<file path="config.mk">
export PLATFORM = ihp-sg13g2
export DESIGN_NAME = dog_physics_engine
export DESIGN_NICKNAME = d
export VERILOG_FILES = /design/src/rtl/dog_pkg.sv /design/src/rtl/dog_axis_update.sv /design/src/rtl/dog_physics_engine.sv
export SDC_FILE = /design/constraint.sdc
export NUM_CORES = 1
export LEC_CHECK = 0
export BUFFER_PORTS_ARGS = -buffer_cell sg13g2_buf_4
export CORE_ASPECT_RATIO = 1.4
export CORE_MARGIN = 25
export CORE_UTILIZATION = 35
export DETAILED_ROUTE_END_ITERATION = 7
export PLACE_DENSITY_LB_ADDON = 0.1
export SYNTH_ARGS = -nofsm -noshare
export SYNTH_HDL_FRONTEND = slang
export SYNTH_SLANG_ARGS = --single-unit
</file>
<file path="constraint.sdc">
create_clock -name clk -period 4.88 [get_ports clk]
set_input_delay 0.244 -clock clk [delete_from_list [all_inputs] [get_ports clk]]
set_output_delay 0.244 -clock clk [all_outputs]
set_load 0.01 [all_outputs]
</file>
<file path="src/rtl/dog_pkg.sv">
// Shared state encoding, fixed-point widths and reset constants for the dog physics engine.
package dog_pkg;
  typedef enum logic [1:0] {
    IDLE    = 2'd0,
    UPDATE  = 2'd1,
    COLLIDE = 2'd2,
    DONE    = 2'd3
  } state_t;

  localparam int POS_FRAC = 8;
  localparam int VEL_W    = 12;

  localparam int RST_X0 = 64;
  localparam int RST_DX = 128;
  localparam int RST_Y  = 100;
  localparam int RST_VX = 256;
  localparam int RST_VY = 128;
endpackage

</file>
<file path="src/rtl/dog_axis_update.sv">
// One axis of one dog, purely combinational: thrust, friction, speed clamp, integrate, wall bounce.
module dog_axis_update
  import dog_pkg::*;
#(
  parameter int P_W        = 18,
  parameter int LIMIT_PX   = 592,
  parameter int ACCEL      = 32,
  parameter int FRIC_SHIFT = 6,
  parameter int VMAX       = 1024
) (
  input  logic [P_W-1:0]   i_p,
  input  logic [VEL_W-1:0] i_v,
  input  logic             i_pos,
  input  logic             i_neg,
  output logic [P_W-1:0]   o_p,
  output logic [VEL_W-1:0] o_v
);
  localparam int VW = VEL_W + 2;
  localparam logic signed [VW-1:0] W_ACC  = VW'(ACCEL);
  localparam logic signed [VW-1:0] W_ZERO = '0;
  localparam logic signed [VW-1:0] W_VMAX = VW'(VMAX);
  localparam logic signed [P_W:0]  W_LIM  = (P_W+1)'(LIMIT_PX << POS_FRAC);

  logic signed [VW-1:0] w_v0, w_v1, w_v2, w_v3, w_vb;
  logic signed [P_W:0]  w_vext, w_pn;

  always_comb begin
    w_v0 = {{2{i_v[VEL_W-1]}}, i_v};
    w_v1 = w_v0 + (i_pos ? W_ACC : W_ZERO) - (i_neg ? W_ACC : W_ZERO);
    w_v2 = w_v1 - (w_v1 >>> FRIC_SHIFT);
    if (w_v2 > W_VMAX)       w_v3 = W_VMAX;
    else if (w_v2 < -W_VMAX) w_v3 = -W_VMAX;
    else                     w_v3 = w_v2;
    w_vb   = -(w_v3 >>> 1);
    // One guard bit above the position width makes a negative p' visible.
    w_vext = {{(P_W+1-VW){w_v3[VW-1]}}, w_v3};
    w_pn   = $signed({1'b0, i_p}) + w_vext;
    o_p = P_W'(w_pn);
    o_v = VEL_W'(w_v3);
    if (w_pn < 0) begin
      o_p = '0;
      o_v = VEL_W'(w_vb);
    end else if (w_pn > W_LIM) begin
      o_p = P_W'(W_LIM);
      o_v = VEL_W'(w_vb);
    end
  end
endmodule

</file>
<file path="src/rtl/dog_physics_engine.sv">
// Per-frame sequencer: updates one dog per cycle, then optionally tests one pair per cycle for overlap.
// Define DOG_COLLIDE_EN to compile in the COLLIDE state, overlap flags and hit counters.
module dog_physics_engine
  import dog_pkg::*;
#(
  parameter int N_DOGS     = 4,
  parameter int SCREEN_W   = 640,
  parameter int SCREEN_H   = 480,
  parameter int BOX_W      = 48,
  parameter int BOX_H      = 32,
  parameter int ACCEL      = 32,
  parameter int FRIC_SHIFT = 6,
  parameter int VMAX       = 1024
) (
  input  logic                   clk,
  input  logic                   rst_n,
  input  logic                   frame_tick,
  input  logic [N_DOGS*4-1:0]    ctrl,
  output logic [N_DOGS*10-1:0]   pos_x,
  output logic [N_DOGS*9-1:0]    pos_y,
  output logic [N_DOGS*12-1:0]   vel_x,
  output logic [N_DOGS*12-1:0]   vel_y,
  output logic [N_DOGS*8-1:0]    hits,
  output logic                   busy,
  output logic                   frame_done,
  output logic                   overrun
);
  localparam int XW = 10 + POS_FRAC;
  localparam int YW = 9 + POS_FRAC;
  localparam logic [1:0] LAST = 2'(N_DOGS - 1);
`ifdef DOG_COLLIDE_EN
  localparam bit COLL_EN = (N_DOGS > 1);
`else
  localparam bit COLL_EN = 1'b0;
`endif

  state_t r_state, w_next;
  logic [1:0]       r_idx;
  logic             r_overrun;
  logic [XW-1:0]    r_px [N_DOGS];
  logic [YW-1:0]    r_py [N_DOGS];
  logic [VEL_W-1:0] r_vx [N_DOGS];
  logic [VEL_W-1:0] r_vy [N_DOGS];
  logic [3:0]       w_ctl [N_DOGS];
  logic [3:0]       w_cur;
  logic [XW-1:0]    w_px_n;
  logic [YW-1:0]    w_py_n;
  logic [VEL_W-1:0] w_vx_n, w_vy_n;
  logic             w_last_pair;

  always_comb begin
    w_next = r_state;
    case (r_state)
      IDLE:    if (frame_tick) w_next = UPDATE;
      UPDATE:  if (r_idx == LAST) w_next = COLL_EN ? COLLIDE : DONE;
      COLLIDE: if (w_last_pair) w_next = DONE;
      DONE:    w_next = IDLE;
      default: w_next = IDLE;
    endcase
  end

  always_ff @(posedge clk or negedge rst_n) begin
    if (!rst_n) begin
      r_state   <= IDLE;
      r_idx     <= '0;
      r_overrun <= 1'b0;
    end else begin
      r_state   <= w_next;
      r_idx     <= (r_state == UPDATE) ? r_idx + 2'd1 : 2'd0;
      r_overrun <= frame_tick && (r_state != IDLE);
    end
  end

  assign w_cur = w_ctl[r_idx];

  // ctrl nibble is {up,down,left,right}; screen y grows downward.
  dog_axis_update #(.P_W(XW), .LIMIT_PX(SCREEN_W - BOX_W), .ACCEL(ACCEL),
                    .FRIC_SHIFT(FRIC_SHIFT), .VMAX(VMAX)) u_axis_x (
    .i_p(r_px[r_idx]), .i_v(r_vx[r_idx]), .i_pos(w_cur[0]), .i_neg(w_cur[1]),
    .o_p(w_px_n), .o_v(w_vx_n)
  );

  dog_axis_update #(.P_W(YW), .LIMIT_PX(SCREEN_H - BOX_H), .ACCEL(ACCEL),
                    .FRIC_SHIFT(FRIC_SHIFT), .VMAX(VMAX)) u_axis_y (
    .i_p(r_py[r_idx]), .i_v(r_vy[r_idx]), .i_pos(w_cur[2]), .i_neg(w_cur[3]),
    .o_p(w_py_n), .o_v(w_vy_n)
  );

  always_ff @(posedge clk or negedge rst_n) begin
    if (!rst_n) begin
      for (int k = 0; k < N_DOGS; k++) begin
        r_px[k] <= XW'((RST_X0 + RST_DX * k) << POS_FRAC);
        r_py[k] <= YW'(RST_Y << POS_FRAC);
        r_vx[k] <= VEL_W'(RST_VX);
        r_vy[k] <= VEL_W'(RST_VY);
      end
    end else if (r_state == UPDATE) begin
      r_px[r_idx] <= w_px_n;
      r_py[r_idx] <= w_py_n;
      r_vx[r_idx] <= w_vx_n;
      r_vy[r_idx] <= w_vy_n;
    end
  end

`ifdef DOG_COLLIDE_EN
  localparam int NP = (N_DOGS > 1) ? N_DOGS * (N_DOGS - 1) / 2 : 1;

  logic [1:0]    r_ci, r_cj;
  logic [2:0]    r_pair;
  logic [NP-1:0] r_ovl;
  logic [7:0]    r_hits [N_DOGS];
  logic [9:0]    w_xi, w_xj, w_dx;
  logic [8:0]    w_yi, w_yj, w_dy;
  logic          w_ov;

  always_comb begin
    w_xi = r_px[r_ci][XW-1:POS_FRAC];
    w_xj = r_px[r_cj][XW-1:POS_FRAC];
    w_yi = r_py[r_ci][YW-1:POS_FRAC];
    w_yj = r_py[r_cj][YW-1:POS_FRAC];
    w_dx = (w_xi > w_xj) ? w_xi - w_xj : w_xj - w_xi;
    w_dy = (w_yi > w_yj) ? w_yi - w_yj : w_yj - w_yi;
    w_ov = (w_dx < 10'(BOX_W)) && (w_dy < 9'(BOX_H));
    w_last_pair = (r_pair == 3'(NP - 1));
  end

  // Hits count entries into overlap, not frames spent overlapping.
  always_ff @(posedge clk or negedge rst_n) begin
    if (!rst_n) begin
      r_ci   <= 2'd0;
      r_cj   <= 2'd1;
      r_pair <= '0;
      r_ovl  <= '0;
      for (int k = 0; k < N_DOGS; k++) r_hits[k] <= '0;
    end else if (r_state == COLLIDE) begin
      r_ovl[r_pair] <= w_ov;
      if (w_ov && !r_ovl[r_pair]) begin
        if (r_hits[r_ci] != 8'hFF) r_hits[r_ci] <= r_hits[r_ci] + 8'd1;
        if (r_hits[r_cj] != 8'hFF) r_hits[r_cj] <= r_hits[r_cj] + 8'd1;
      end
      if (w_last_pair) begin
        r_ci   <= 2'd0;
        r_cj   <= 2'd1;
        r_pair <= '0;
      end else begin
        r_pair <= r_pair + 3'd1;
        if (r_cj == LAST) begin
          r_ci <= r_ci + 2'd1;
          r_cj <= r_ci + 2'd2;
        end else begin
          r_cj <= r_cj + 2'd1;
        end
      end
    end
  end
`else
  assign w_last_pair = 1'b1;
  assign hits        = '0;
`endif

  for (genvar k = 0; k < N_DOGS; k++) begin : g_dog
    assign w_ctl[k]            = ctrl[4*k +: 4];
    assign pos_x[10*k +: 10]   = r_px[k][XW-1:POS_FRAC];
    assign pos_y[9*k +: 9]     = r_py[k][YW-1:POS_FRAC];
    assign vel_x[12*k +: 12]   = r_vx[k];
    assign vel_y[12*k +: 12]   = r_vy[k];
`ifdef DOG_COLLIDE_EN
    assign hits[8*k +: 8]      = r_hits[k];
`endif
  end

  assign busy       = (r_state != IDLE);
  assign frame_done = (r_state == DONE);
  assign overrun    = r_overrun;
endmodule

</file>
<file path="ihp-sg13g2_excerpts/config.mk">
# Excerpt of ihp-sg13g2/config.mk
# The design's config.mk overrides what is set with ?=.
export DONT_USE_CELLS += \
sg13g2_lgcp_1 \
sg13g2_sighold \
sg13g2_slgcp_1 \
sg13g2_dfrbp_2
export IO_PLACER_V ?= Metal2
export IO_PLACER_H ?= Metal3
export CORE_MARGIN ?= 17.5
export PLACE_DENSITY ?= 0.65
export MIN_ROUTING_LAYER    ?= Metal2
export MAX_ROUTING_LAYER    ?= Metal5
</file>
<file path="ihp-sg13g2_excerpts/tech.lef">
# Excerpt of ihp-sg13g2/lef/sg13g2_tech.lef
LAYER Metal2
  TYPE ROUTING ;
  DIRECTION VERTICAL ;
  PITCH 0.48 ;
  WIDTH 0.20 ;
END Metal2
LAYER Metal3
  TYPE ROUTING ;
  DIRECTION HORIZONTAL ;
  PITCH 0.42 ;
  WIDTH 0.20 ;
END Metal3
LAYER Metal4
  TYPE ROUTING ;
  DIRECTION VERTICAL ;
  PITCH 0.48 ;
  WIDTH 0.20 ;
END Metal4
LAYER Metal5
  TYPE ROUTING ;
  DIRECTION HORIZONTAL ;
  PITCH 0.42 ;
  WIDTH 0.20 ;
END Metal5
# Excerpt of ihp-sg13g2/lef/sg13g2_stdcell.lef
SITE CoreSite
  CLASS CORE ;
  SIZE 0.48 BY 3.78 ;
END CoreSite
</file>
<file path="ihp-sg13g2_excerpts/setRC.tcl">
# Excerpt of ihp-sg13g2/setRC.tcl
# Resistance in kohm and capacitance in pF, per um of wire. Final timing uses extracted values instead.
set_layer_rc -layer Metal2 -resistance 2.53519E-03 -capacitance 1.69121E-04
set_layer_rc -layer Metal3 -resistance 1.54329E-03 -capacitance 1.82832E-04
set_layer_rc -layer Metal4 -resistance 6.31424E-04 -capacitance 1.66454E-04
set_layer_rc -layer Metal5 -resistance 6.84051E-04 -capacitance 8.57431E-05
set_wire_rc -signal -resistance 2.07259E-03 -capacitance 1.73072E-04
set_wire_rc -clock -resistance 2.48603E-03 -capacitance 1.44812E-04
</file>
<file path="ihp-sg13g2_excerpts/cells.lib">
/* Parts of the Liberty data used for synthesis and timing (excerpt, values as in the source).
   Cells: for some kinds of gate, the type with the most instances after synthesis. It also covers
   part of the worst setup path after synthesis. Some of that path's arcs have their delay table, in
   full. Everything else is left out. */
/* ihp-sg13g2/lib/sg13g2_stdcell_typ_1p20V_25C.lib */
library (sg13g2_stdcell_typ_1p20V_25C) {
  delay_model : table_lookup;
  capacitive_load_unit (1,pf);
  leakage_power_unit : "1pW";
  time_unit : "1ns";
  voltage_unit : "1V";
  nom_temperature : 25;
  nom_voltage : 1.2;
  operating_conditions (sg13g2_stdcell_typ_1p20V_25C) {
    process : 1;
    temperature : 25;
    voltage : 1.2;
  }
  lu_table_template (TIMING_DELAY_7x7ds1) {
    variable_1 : input_net_transition;
    variable_2 : total_output_net_capacitance;
  }
  cell (sg13g2_buf_1) {
    area : 7.2576;
    cell_leakage_power : 110.317;
    pin (X) {
      direction : "output";
      function : "A";
    }
    pin (A) {
      direction : "input";
      capacitance : 0.00226339;
    }
  }
  cell (sg13g2_buf_16) {
    area : 45.36;
    pin (X) {
      direction : "output";
      function : "A";
      timing () {
        related_pin : "A";
        timing_sense : positive_unate;
        timing_type : combinational;
        cell_rise (TIMING_DELAY_7x7ds1) {
          index_1 ("0.0186, 0.0966, 0.174, 0.3294, 0.6408, 1.263, 2.5074");
          index_2 ("0.001, 0.3744, 0.624, 1.0368, 1.728, 2.88, 4.8");
          values ( \
            "0.0559696, 0.129942, 0.174003, 0.246122, 0.366899, 0.567565, 0.901839", \
            "0.09361, 0.168776, 0.212744, 0.284899, 0.405533, 0.606663, 0.940961", \
            "0.118026, 0.195208, 0.238981, 0.311206, 0.431669, 0.632459, 0.966917", \
            "0.153532, 0.234971, 0.278392, 0.350112, 0.470125, 0.670778, 1.00496", \
            "0.20233, 0.294003, 0.336776, 0.408536, 0.527923, 0.72739, 1.06152", \
            "0.267844, 0.375442, 0.419163, 0.490642, 0.60992, 0.808407, 1.14129", \
            "0.357741, 0.487835, 0.534002, 0.609052, 0.728364, 0.926306, 1.25873" \
          );
        }
      }
    }
    pin (A) {
      direction : "input";
      capacitance : 0.0170499;
    }
  }
  cell (sg13g2_nand2_1) {
    area : 7.2576;
    cell_leakage_power : 81.2456;
    pin (Y) {
      direction : "output";
      function : "!(A*B)";
    }
    pin (A) {
      direction : "input";
      capacitance : 0.00288593;
    }
    pin (B) {
      direction : "input";
      capacitance : 0.00297812;
    }
  }
  cell (sg13g2_nand3_1) {
    area : 9.072;
    pin (Y) {
      direction : "output";
      function : "!(A*B*C)";
      timing () {
        related_pin : "C";
        timing_sense : negative_unate;
        timing_type : combinational;
        cell_fall (TIMING_DELAY_7x7ds1) {
          index_1 ("0.0186, 0.0966, 0.174, 0.3294, 0.6408, 1.263, 2.5074");
          index_2 ("0.001, 0.0234, 0.039, 0.0648, 0.108, 0.18, 0.3");
          values ( \
            "0.0571511, 0.192513, 0.285443, 0.439264, 0.696317, 1.12471, 1.839", \
            "0.0828929, 0.223763, 0.317191, 0.471129, 0.728545, 1.15743, 1.87152", \
            "0.099889, 0.250183, 0.344842, 0.499122, 0.756678, 1.18554, 1.8998", \
            "0.123249, 0.295429, 0.395541, 0.55316, 0.811579, 1.24064, 1.95658", \
            "0.153729, 0.37037, 0.482429, 0.65214, 0.919915, 1.35218, 2.06685", \
            "0.191117, 0.4857, 0.621321, 0.817591, 1.11162, 1.56554, 2.29138", \
            "0.248953, 0.650458, 0.832689, 1.07665, 1.42319, 1.93123, 2.70611" \
          );
        }
      }
    }
    pin (A) {
      direction : "input";
      capacitance : 0.00287977;
    }
    pin (B) {
      direction : "input";
      capacitance : 0.00300949;
    }
    pin (C) {
      direction : "input";
      capacitance : 0.00297917;
    }
  }
  cell (sg13g2_o21ai_1) {
    area : 9.072;
    cell_leakage_power : 126.64;
    pin (Y) {
      direction : "output";
      function : "!((A1+A2)*B1)";
    }
    pin (A1) {
      direction : "input";
      capacitance : 0.00337155;
    }
    pin (A2) {
      direction : "input";
      capacitance : 0.0033406;
    }
    pin (B1) {
      direction : "input";
      capacitance : 0.00320963;
    }
  }
}
</file>
# Yosys cells after proc, flatten, opt, wreduce, memory -nomap -nowiden

Index checks and enable logic that the tools add are counted.
W data, S select, Z words.

Bits in registers: 241
Input port bits: 19
Output and inout bits: 207
Logic and storage cells: 97

Order comparisons: 10
Equality and inequality tests: 6
Muxes and demuxes: 45
Reduce and logical (&&, ||, !) cells: 5
Bitwise operators: 1
Add/sub/neg operators: 11

Operator list:

| cell                   | number |
|---|---|
| $mux W12               | 9 |
| $bwmux W48             | 2 |
| $mux W18               | 5 |
| $mux W17               | 5 |
| $bwmux W72             | 1 |
| $bwmux W68             | 1 |
| $mux W14               | 4 |
| $bmux W12 S2           | 2 |
| $bmux W18 S2           | 1 |
| $demux W18 S2          | 1 |
| $bmux W17 S2           | 1 |
| $demux W17 S2          | 1 |
| $gt A14 B12 Y1 const B | 2 |
| $lt A14 B11 Y1 const B | 2 |
| $sub A14 B7 Y14        | 2 |
| $sub A14 B8 Y14        | 2 |
| $add A12 B7 Y13        | 2 |
| $demux W12 S2          | 1 |
| $mux W6                | 4 |
| $neg A12 Y12           | 2 |
| $add A19 B14 Y19       | 1 |
| $gt A19 B19 Y1 const B | 1 |
| $lt A19 B1 Y1 const B  | 1 |
| $add A18 B14 Y18       | 1 |
| 17 further kinds       | 24 |

# Logic depth before layout (Yosys ltp)

Depth after elaboration: 16
Mapped depth: 36
Depth with buffers taken out: 22

# Modules after synthesis

A second synthesis with hierarchy kept.

Cell total of the unflattened synthesis: 1770
Area, all modules: 31055.9 um2

Modules (own cells, without submodules):

| module                      | instances | cells each | sequential area each (um2) | area an instance (um2) |
|---|---|---|---|---|
| dog_physics_engine          | 1         | 754        | 11806.3                    | 20595.3 |
| dog_axis_update at u_axis_x | 1         | 526        | 0.0                        | 5377.2 |
| dog_axis_update at u_axis_y | 1         | 490        | 0.0                        | 5083.4 |

# Least setup slack after synthesis

OpenSTA, ideal clock, no wires.

Kind: register to register
Start: register r_idx[0]
End: register r_vy, in the netlist vel_y[15]
Clock period less this slack: 4.247 ns
Buffers on the path: 11
Setup time: 0.128 ns
Data arrival time: 4.119 ns
Stages on the path, launching flop included: 33
Setup slack: 0.633 ns
Data required time: 4.752 ns
Path through: dfrbpq_1 > buf_16 > buf_16 > mux4_1 > buf_4 > nand2b_1 > nor4_2 > a22oi_1 > xnor2_1 > xnor2_1 > buf_2 > nand4_1 > a221oi_1 > xor2_1 > buf_8 > a221oi_1 > buf_4 > or3_1 > buf_2 > and2_1 > or4_1 > a221oi_1 > buf_2 > mux2_1 > xor2_1 > nor4_2 > a21oi_2 > buf_8 > buf_16 > o21ai_1 > nand3_1 > buf_4 > o21ai_1

Word-level cells in the longest chain between the ends: 16
Elaborated cells on any way between the ends: 31
Those cells by class: 5 x add/sub; 6 x order compare; 18 x mux; 1 x bitwise; 1 x reduce/logical

Ends and longest elaborated chain:

| element                                     | RTL line                                                                      | source |
|---|---|---|
| from (decl)                                 | dog_physics_engine.sv:38                                                      | `logic [1:0] r_idx;` |
| from (signal assigned)                      | dog_physics_engine.sv:69                                                      | `r_idx <= (r_state == UPDATE) ? r_idx + 2'd1 : 2'd0;` |
| $not A2 Y3 (implied by the code) *          | dog_physics_engine.sv:74, dog_physics_engine.sv:85, dog_physics_engine.sv:101 |  |
| $bmux W4 S2                                 | dog_physics_engine.sv:74                                                      | `assign w_cur = w_ctl[r_idx];` |
| $mux W4 (implied by the code) (2 in series) | dog_physics_engine.sv:74                                                      |  |
| $mux W6                                     | dog_axis_update.sv:29                                                         | `w_v1 = w_v0 + (i_pos ? W_ACC : W_ZERO) - (i_neg ? W_ACC : W_ZERO);` |
| $add A12 B7 Y13                             | dog_axis_update.sv:29                                                         |  |
| $sub A14 B7 Y14                             | dog_axis_update.sv:29                                                         |  |
| $sub A14 B8 Y14                             | dog_axis_update.sv:30                                                         | `w_v2 = w_v1 - (w_v1 >>> FRIC_SHIFT);` |
| $lt A14 B11 Y1                              | dog_axis_update.sv:32                                                         | `else if (w_v2 < -W_VMAX) w_v3 = -W_VMAX;` |
| $mux W14                                    | dog_axis_update.sv:32                                                         |  |
| $mux W14                                    | dog_axis_update.sv:31                                                         | `if (w_v2 > W_VMAX) w_v3 = W_VMAX;` |
| $add A18 B14 Y18                            | dog_axis_update.sv:37                                                         | `w_pn = $signed({1'b0, i_p}) + w_vext;` |
| $gt A18 B18 Y1                              | dog_axis_update.sv:43                                                         | `end else if (w_pn > W_LIM) begin` |
| $mux W12                                    | dog_axis_update.sv:43                                                         |  |
| $mux W12                                    | dog_axis_update.sv:40                                                         | `if (w_pn < 0) begin` |
| $bwmux W48 *                                | dog_physics_engine.sv:101                                                     | `r_vy[r_idx] <= w_vy_n;` |
| to (signal, indexed assignment)             | dog_physics_engine.sv:95                                                      | `r_vy[k] <= VEL_W'(RST_VY);` |
| to (signal, indexed assignment)             | dog_physics_engine.sv:101                                                     |  |
| to (decl)                                   | dog_physics_engine.sv:43                                                      | `logic [VEL_W-1:0] r_vy [N_DOGS];` |

Mark *: on every way between the ends. The rest lies on a longest branch, timed or not. The select of a mux whose other input is x is not followed.
A chain may end at the register's enable or synchronous reset.

# Final worst setup path

Start: register r_idx[0]
End: register r_vy, in the netlist vel_y[34]

Same word-level chain as after synthesis.

# Cells and area after synthesis, for the excerpt's cell types

Instances and area:

| cell                          | number | area (um2) |
|---|---|---|
| nand2_1                       | 275    | 1995.8 |
| o21ai_1                       | 254    | 2304.3 |
| buf_1                         | 244    | 1770.9 |
| nand3_1                       | 39     | 353.8 |
| buf_16                        | 5      | 226.8 |
| types not in the excerpt (37) | 1274   | 25063.3 |
| all cells                     | 2091   | 31714.9 |

# Cell delays on the worst setup path before layout

OpenSTA, ideal clock, no wires.

Kind: register to register
Launch clock arrival: 0.0000 ns

Arc by arc:

| cell             | arc      | edge in and out | input transition (ns) | fanout | output load (pF) | cell delay (ns) | arrival at the output (ns) |
|---|---|---|---|---|---|---|---|
| dfrbpq_1         | CLK to Q | rise to rise    | 0.0000                | 1      | 0.0173           | 0.1948          | 0.1948 |
| buf_16           | A to X   | rise to rise    | 0.0798                | 8      | 0.0862           | 0.1026          | 0.2974 |
| buf_16           | A to X   | rise to rise    | 0.0376                | 10     | 0.0972           | 0.0843          | 0.3817 |
| mux4_1           | S0 to X  | rise to fall    | 0.0386                | 1      | 0.0036           | 0.2142          | 0.5959 |
| buf_4            | A to X   | fall to fall    | 0.0402                | 7      | 0.0250           | 0.0895          | 0.6854 |
| nand2b_1         | A_N to Y | fall to fall    | 0.0344                | 3      | 0.0142           | 0.1258          | 0.8111 |
| nor4_2           | C to Y   | fall to rise    | 0.0954                | 6      | 0.0211           | 0.2366          | 1.0478 |
| a22oi_1          | A2 to Y  | rise to fall    | 0.2390                | 1      | 0.0051           | 0.1340          | 1.1818 |
| xnor2_1          | B to Y   | fall to rise    | 0.0821                | 3      | 0.0115           | 0.1355          | 1.3172 |
| xnor2_1          | B to Y   | rise to rise    | 0.1305                | 1      | 0.0027           | 0.1148          | 1.4320 |
| buf_2            | A to X   | rise to rise    | 0.0711                | 6      | 0.0181           | 0.1077          | 1.5397 |
| nand4_1          | C to Y   | rise to fall    | 0.0498                | 1      | 0.0030           | 0.1051          | 1.6448 |
| [... 9 more ...] | --       | --              | --                    | --     | --               | --              | -- |
| a221oi_1         | A1 to Y  | fall to rise    | 0.0514                | 1      | 0.0027           | 0.1337          | 2.9515 |
| buf_2            | A to X   | rise to rise    | 0.1036                | 7      | 0.0252           | 0.1334          | 3.0850 |
| mux2_1           | S to X   | rise to fall    | 0.0643                | 1      | 0.0050           | 0.1701          | 3.2551 |
| xor2_1           | B to X   | fall to fall    | 0.0412                | 2      | 0.0086           | 0.1108          | 3.3658 |
| nor4_2           | B to Y   | fall to rise    | 0.0736                | 1      | 0.0058           | 0.1529          | 3.5188 |
| a21oi_2          | A1 to Y  | rise to fall    | 0.1143                | 1      | 0.0084           | 0.0865          | 3.6052 |
| buf_8            | A to X   | fall to fall    | 0.0597                | 10     | 0.0596           | 0.1034          | 3.7087 |
| buf_16           | A to X   | fall to fall    | 0.0387                | 10     | 0.0400           | 0.0796          | 3.7883 |
| o21ai_1          | A1 to Y  | fall to rise    | 0.0241                | 1      | 0.0031           | 0.0836          | 3.8719 |
| nand3_1          | C to Y   | rise to fall    | 0.0701                | 1      | 0.0036           | 0.0900          | 3.9618 |
| buf_4            | A to X   | fall to fall    | 0.0640                | 4      | 0.0126           | 0.0924          | 4.0542 |
| o21ai_1          | A2 to Y  | fall to rise    | 0.0264                | 1      | 0.0014           | 0.0643          | 4.1185 |

Data arrival time: 4.1185 ns
Data required time: 4.7517 ns
Setup slack: 0.6332 ns

==> impl_metrics.ini <==
[routing]
wl_um = 82800
ant_nets = 0
firstDrtPassIters = 5
remaining_drc_errors = 0
num_vias = 15600
viasPerCell = 6.64
drt_first_iter_violations = 990
wl_per_cell_um = 35.3

[timing]
rsz0062_at_grt = true
fin_crit_sh_pct = 97.0
finalHoldViolations = 0
timing_max_transition_violations_final = 0
slew_headroom_pct = 79.7
fanout_violations = 0
setup_violations = 0
post-route-min-period_ns = 4.73
worst_pin_slew_ns = 0.509
skew_ns = 0.00754
timing.fmax_mhz = 211

[setup_path]
cp.required_ns = 5.01
worstRegToRegCells = 31
path_class = reg -> reg
start_kind = flop
cp-end-kind = flop
max_stage_delay_ns = 0.30
crit_arrival_ns = 4.87
cp_slowest_cell = mux4_1
cp_max_fo = 8
r2r_slack_ns = 0.15

[global_route]
grt_max_degree = 9
grt_usage_pct = 8.47
grt_pass1_wl_um = 119000
grt_pass1_vias = 15000
antenna_found_initial = 0
overflow = 0

[placement]
gp_congestion = 0.525
place_hpwl_um = 66600
port_buffers = 193
place_area_mm2 = 0.0334

[run_status]
status = finished, final reports clean

[die]
nWellTaps = 0
die_w_um = 304
die_area_mm2 = 0.124
ioPinCount = 226
coreArea_mm2 = 0.0893
start_util_pct = 35.5
floorplan.rows = 93
die_h_um = 406

[yosys]
ys_warn_count = 1
ys.flop_type = dfrbpq_1
synth-seq-area-share_pct = 37.2
yosysUniqueCellTypes = 42
syn_avg_cell_area_um2 = 15.2
syn-cell-area_mm2 = 0.0317
synth_cells = 2091
synth-seq-cells = 241

[clock_network]
cts-root-buf = buf_16
cts_tree = built
clk_pin_slew_ns = 0.03
insertion_delay_ns = 0.27
cts_buffers = 40
h-tree-depth = 3
clock_path_buffers = 3
clock_sinks = 241
cts.hold.buffers_added = 0

[finish]
final_nets = 2361
drive_gt1_share_pct = 17.3
area_growth_pct = 14.8
fin_area_mm2 = 0.0364
diodes = 0
final_cell_mix = 273 x nand2_1, 270 x buf_1, 254 x o21ai_1, 240 x dfrbpq_1, 204 x buf_4
final_common_cell = nand2_1

[job]
drv_cap = 0

[worst_hold_path]
hold_depth = 3
hold_class = in -> reg
[layer usage]
| metal | routed length, µm | track usage, % | up-vias |
|---|---|---|---|
| Metal3 | 33800 | 12.4 | 436 |
| Metal4 | 2920 | 0.120 | 4 |
| Metal1 | - | - | 7735 |
| Metal5 | 44 | 0 | - |
| Metal2 | 46000 | 22.4 | 7378 |
[final cells by class]
type | count | area (µm²)
tie | 32 | 232
inverter | 85 | 464
clock inverter | 1 | 5.44
multi-input combinational | 1412 | 16400
clock buffer | 42 | 1910
sequential | 241 | 11800
fill | 5579 | 52800
timing repair buffer | 530 | 5620
[registers in the layout, indices dropped and copies added (netlist names), 2 cells and up]
name / cells
pos_x: 40
r_state: 2
r_py: 32
pos_y: 36
vel_x: 48
r_px: 32
r_idx: 2
vel_y: 48
[per-stage QoR]
step | worst slack (ns) | cells | setup TNS, ns | hold slack (ns) | util, %
after floorplan | 0.633 | 2122 | 0 | 0.262 | -
after global placement | -0.198 | 2204 | -2.19 | 0.272 | 37.4
after detailed placement | -0.186 | 2204 | -6.09 | 0.278 | 37.4
after CTS | 0.00441 | 2261 | 0 | 0.0750 | 39.8
after global routing | -0.176 | 2343 | -4.39 | 0.0651 | 40.8
final | 0.146 | 2343 | 0 | 0.119 | 40.8
[critical path, delay by kind of cell, from the launching register on]
family	cells	cell delay, ns
flops	1	0.21
xor+xnor	1	0.15
mux	1	0.30
simple gates	7	1.11
compound gates	12	1.68
buf+inv	10	1.10
[synthesized netlist by cell type (16+ instances only)]
cell      instances  area, µm²
xnor2_1          79       1150
nand4_1          27        294
nand2_2          16        174
or4_1            16        232
a21o_1           22        279
nand2b_1         40        363
nand3_1          39        354
dfrbpq_1        241      11800
mux4_1           62       2360
buf_1           244       1770
a21oi_2          18        261
a22oi_1          22        239
mux2_1           88       1600
inv_1            84        457
buf_2            69        626
nor2b_1          19        172
and3_1           17        216
nor2_1          105        762
or2_1            28        254
buf_4            22        319
a221oi_1         38        552
o21ai_1         254       2300
nand2_1         275       2000
and2_1           52        472
a21oi_1          67        608
xor2_1           18        261
nor3_1           42        381
[path summary, 6_finish.rpt]
kind	from	end
min	frame_tick	overrun$_DFF_PN0_
min in group asynchronous	rst_n	vel_y[30]$_DFFE_PN0P_
max in group asynchronous	rst_n	vel_x[44]$_DFFE_PN1P_
max	r_idx[0]$_DFF_PN0_	vel_y[34]$_DFFE_PN0P_
min reg2reg	r_py[23]$_DFFE_PN0P_	r_py[23]$_DFFE_PN0P_
max reg2reg	r_idx[0]$_DFF_PN0_	vel_y[34]$_DFFE_PN0P_
[cells by family (layout without fill, tap and decap cells)]
family	after synthesis	in the layout	share of synthesized area, %
buf+inv	437	658	11.6
mux	151	151	12.5
xor+xnor	97	97	4.44
simple gates	742	742	20.7
flops	241	241	37.2
other cells	1	32	0.0229
compound gates	422	422	13.4
[timing repair]
action | 4_1_cts | 5_1_grt
setup buffers | 14 | 85
pin swaps | 11 | 59
endpoints found under the setup margin | 118 | 212
cloned | 0 | 0
gates resized for setup | 5 | 55
Power is not shown: default switching activity piles up to over one toggle a cycle in this logic, so the estimate is an artifact.
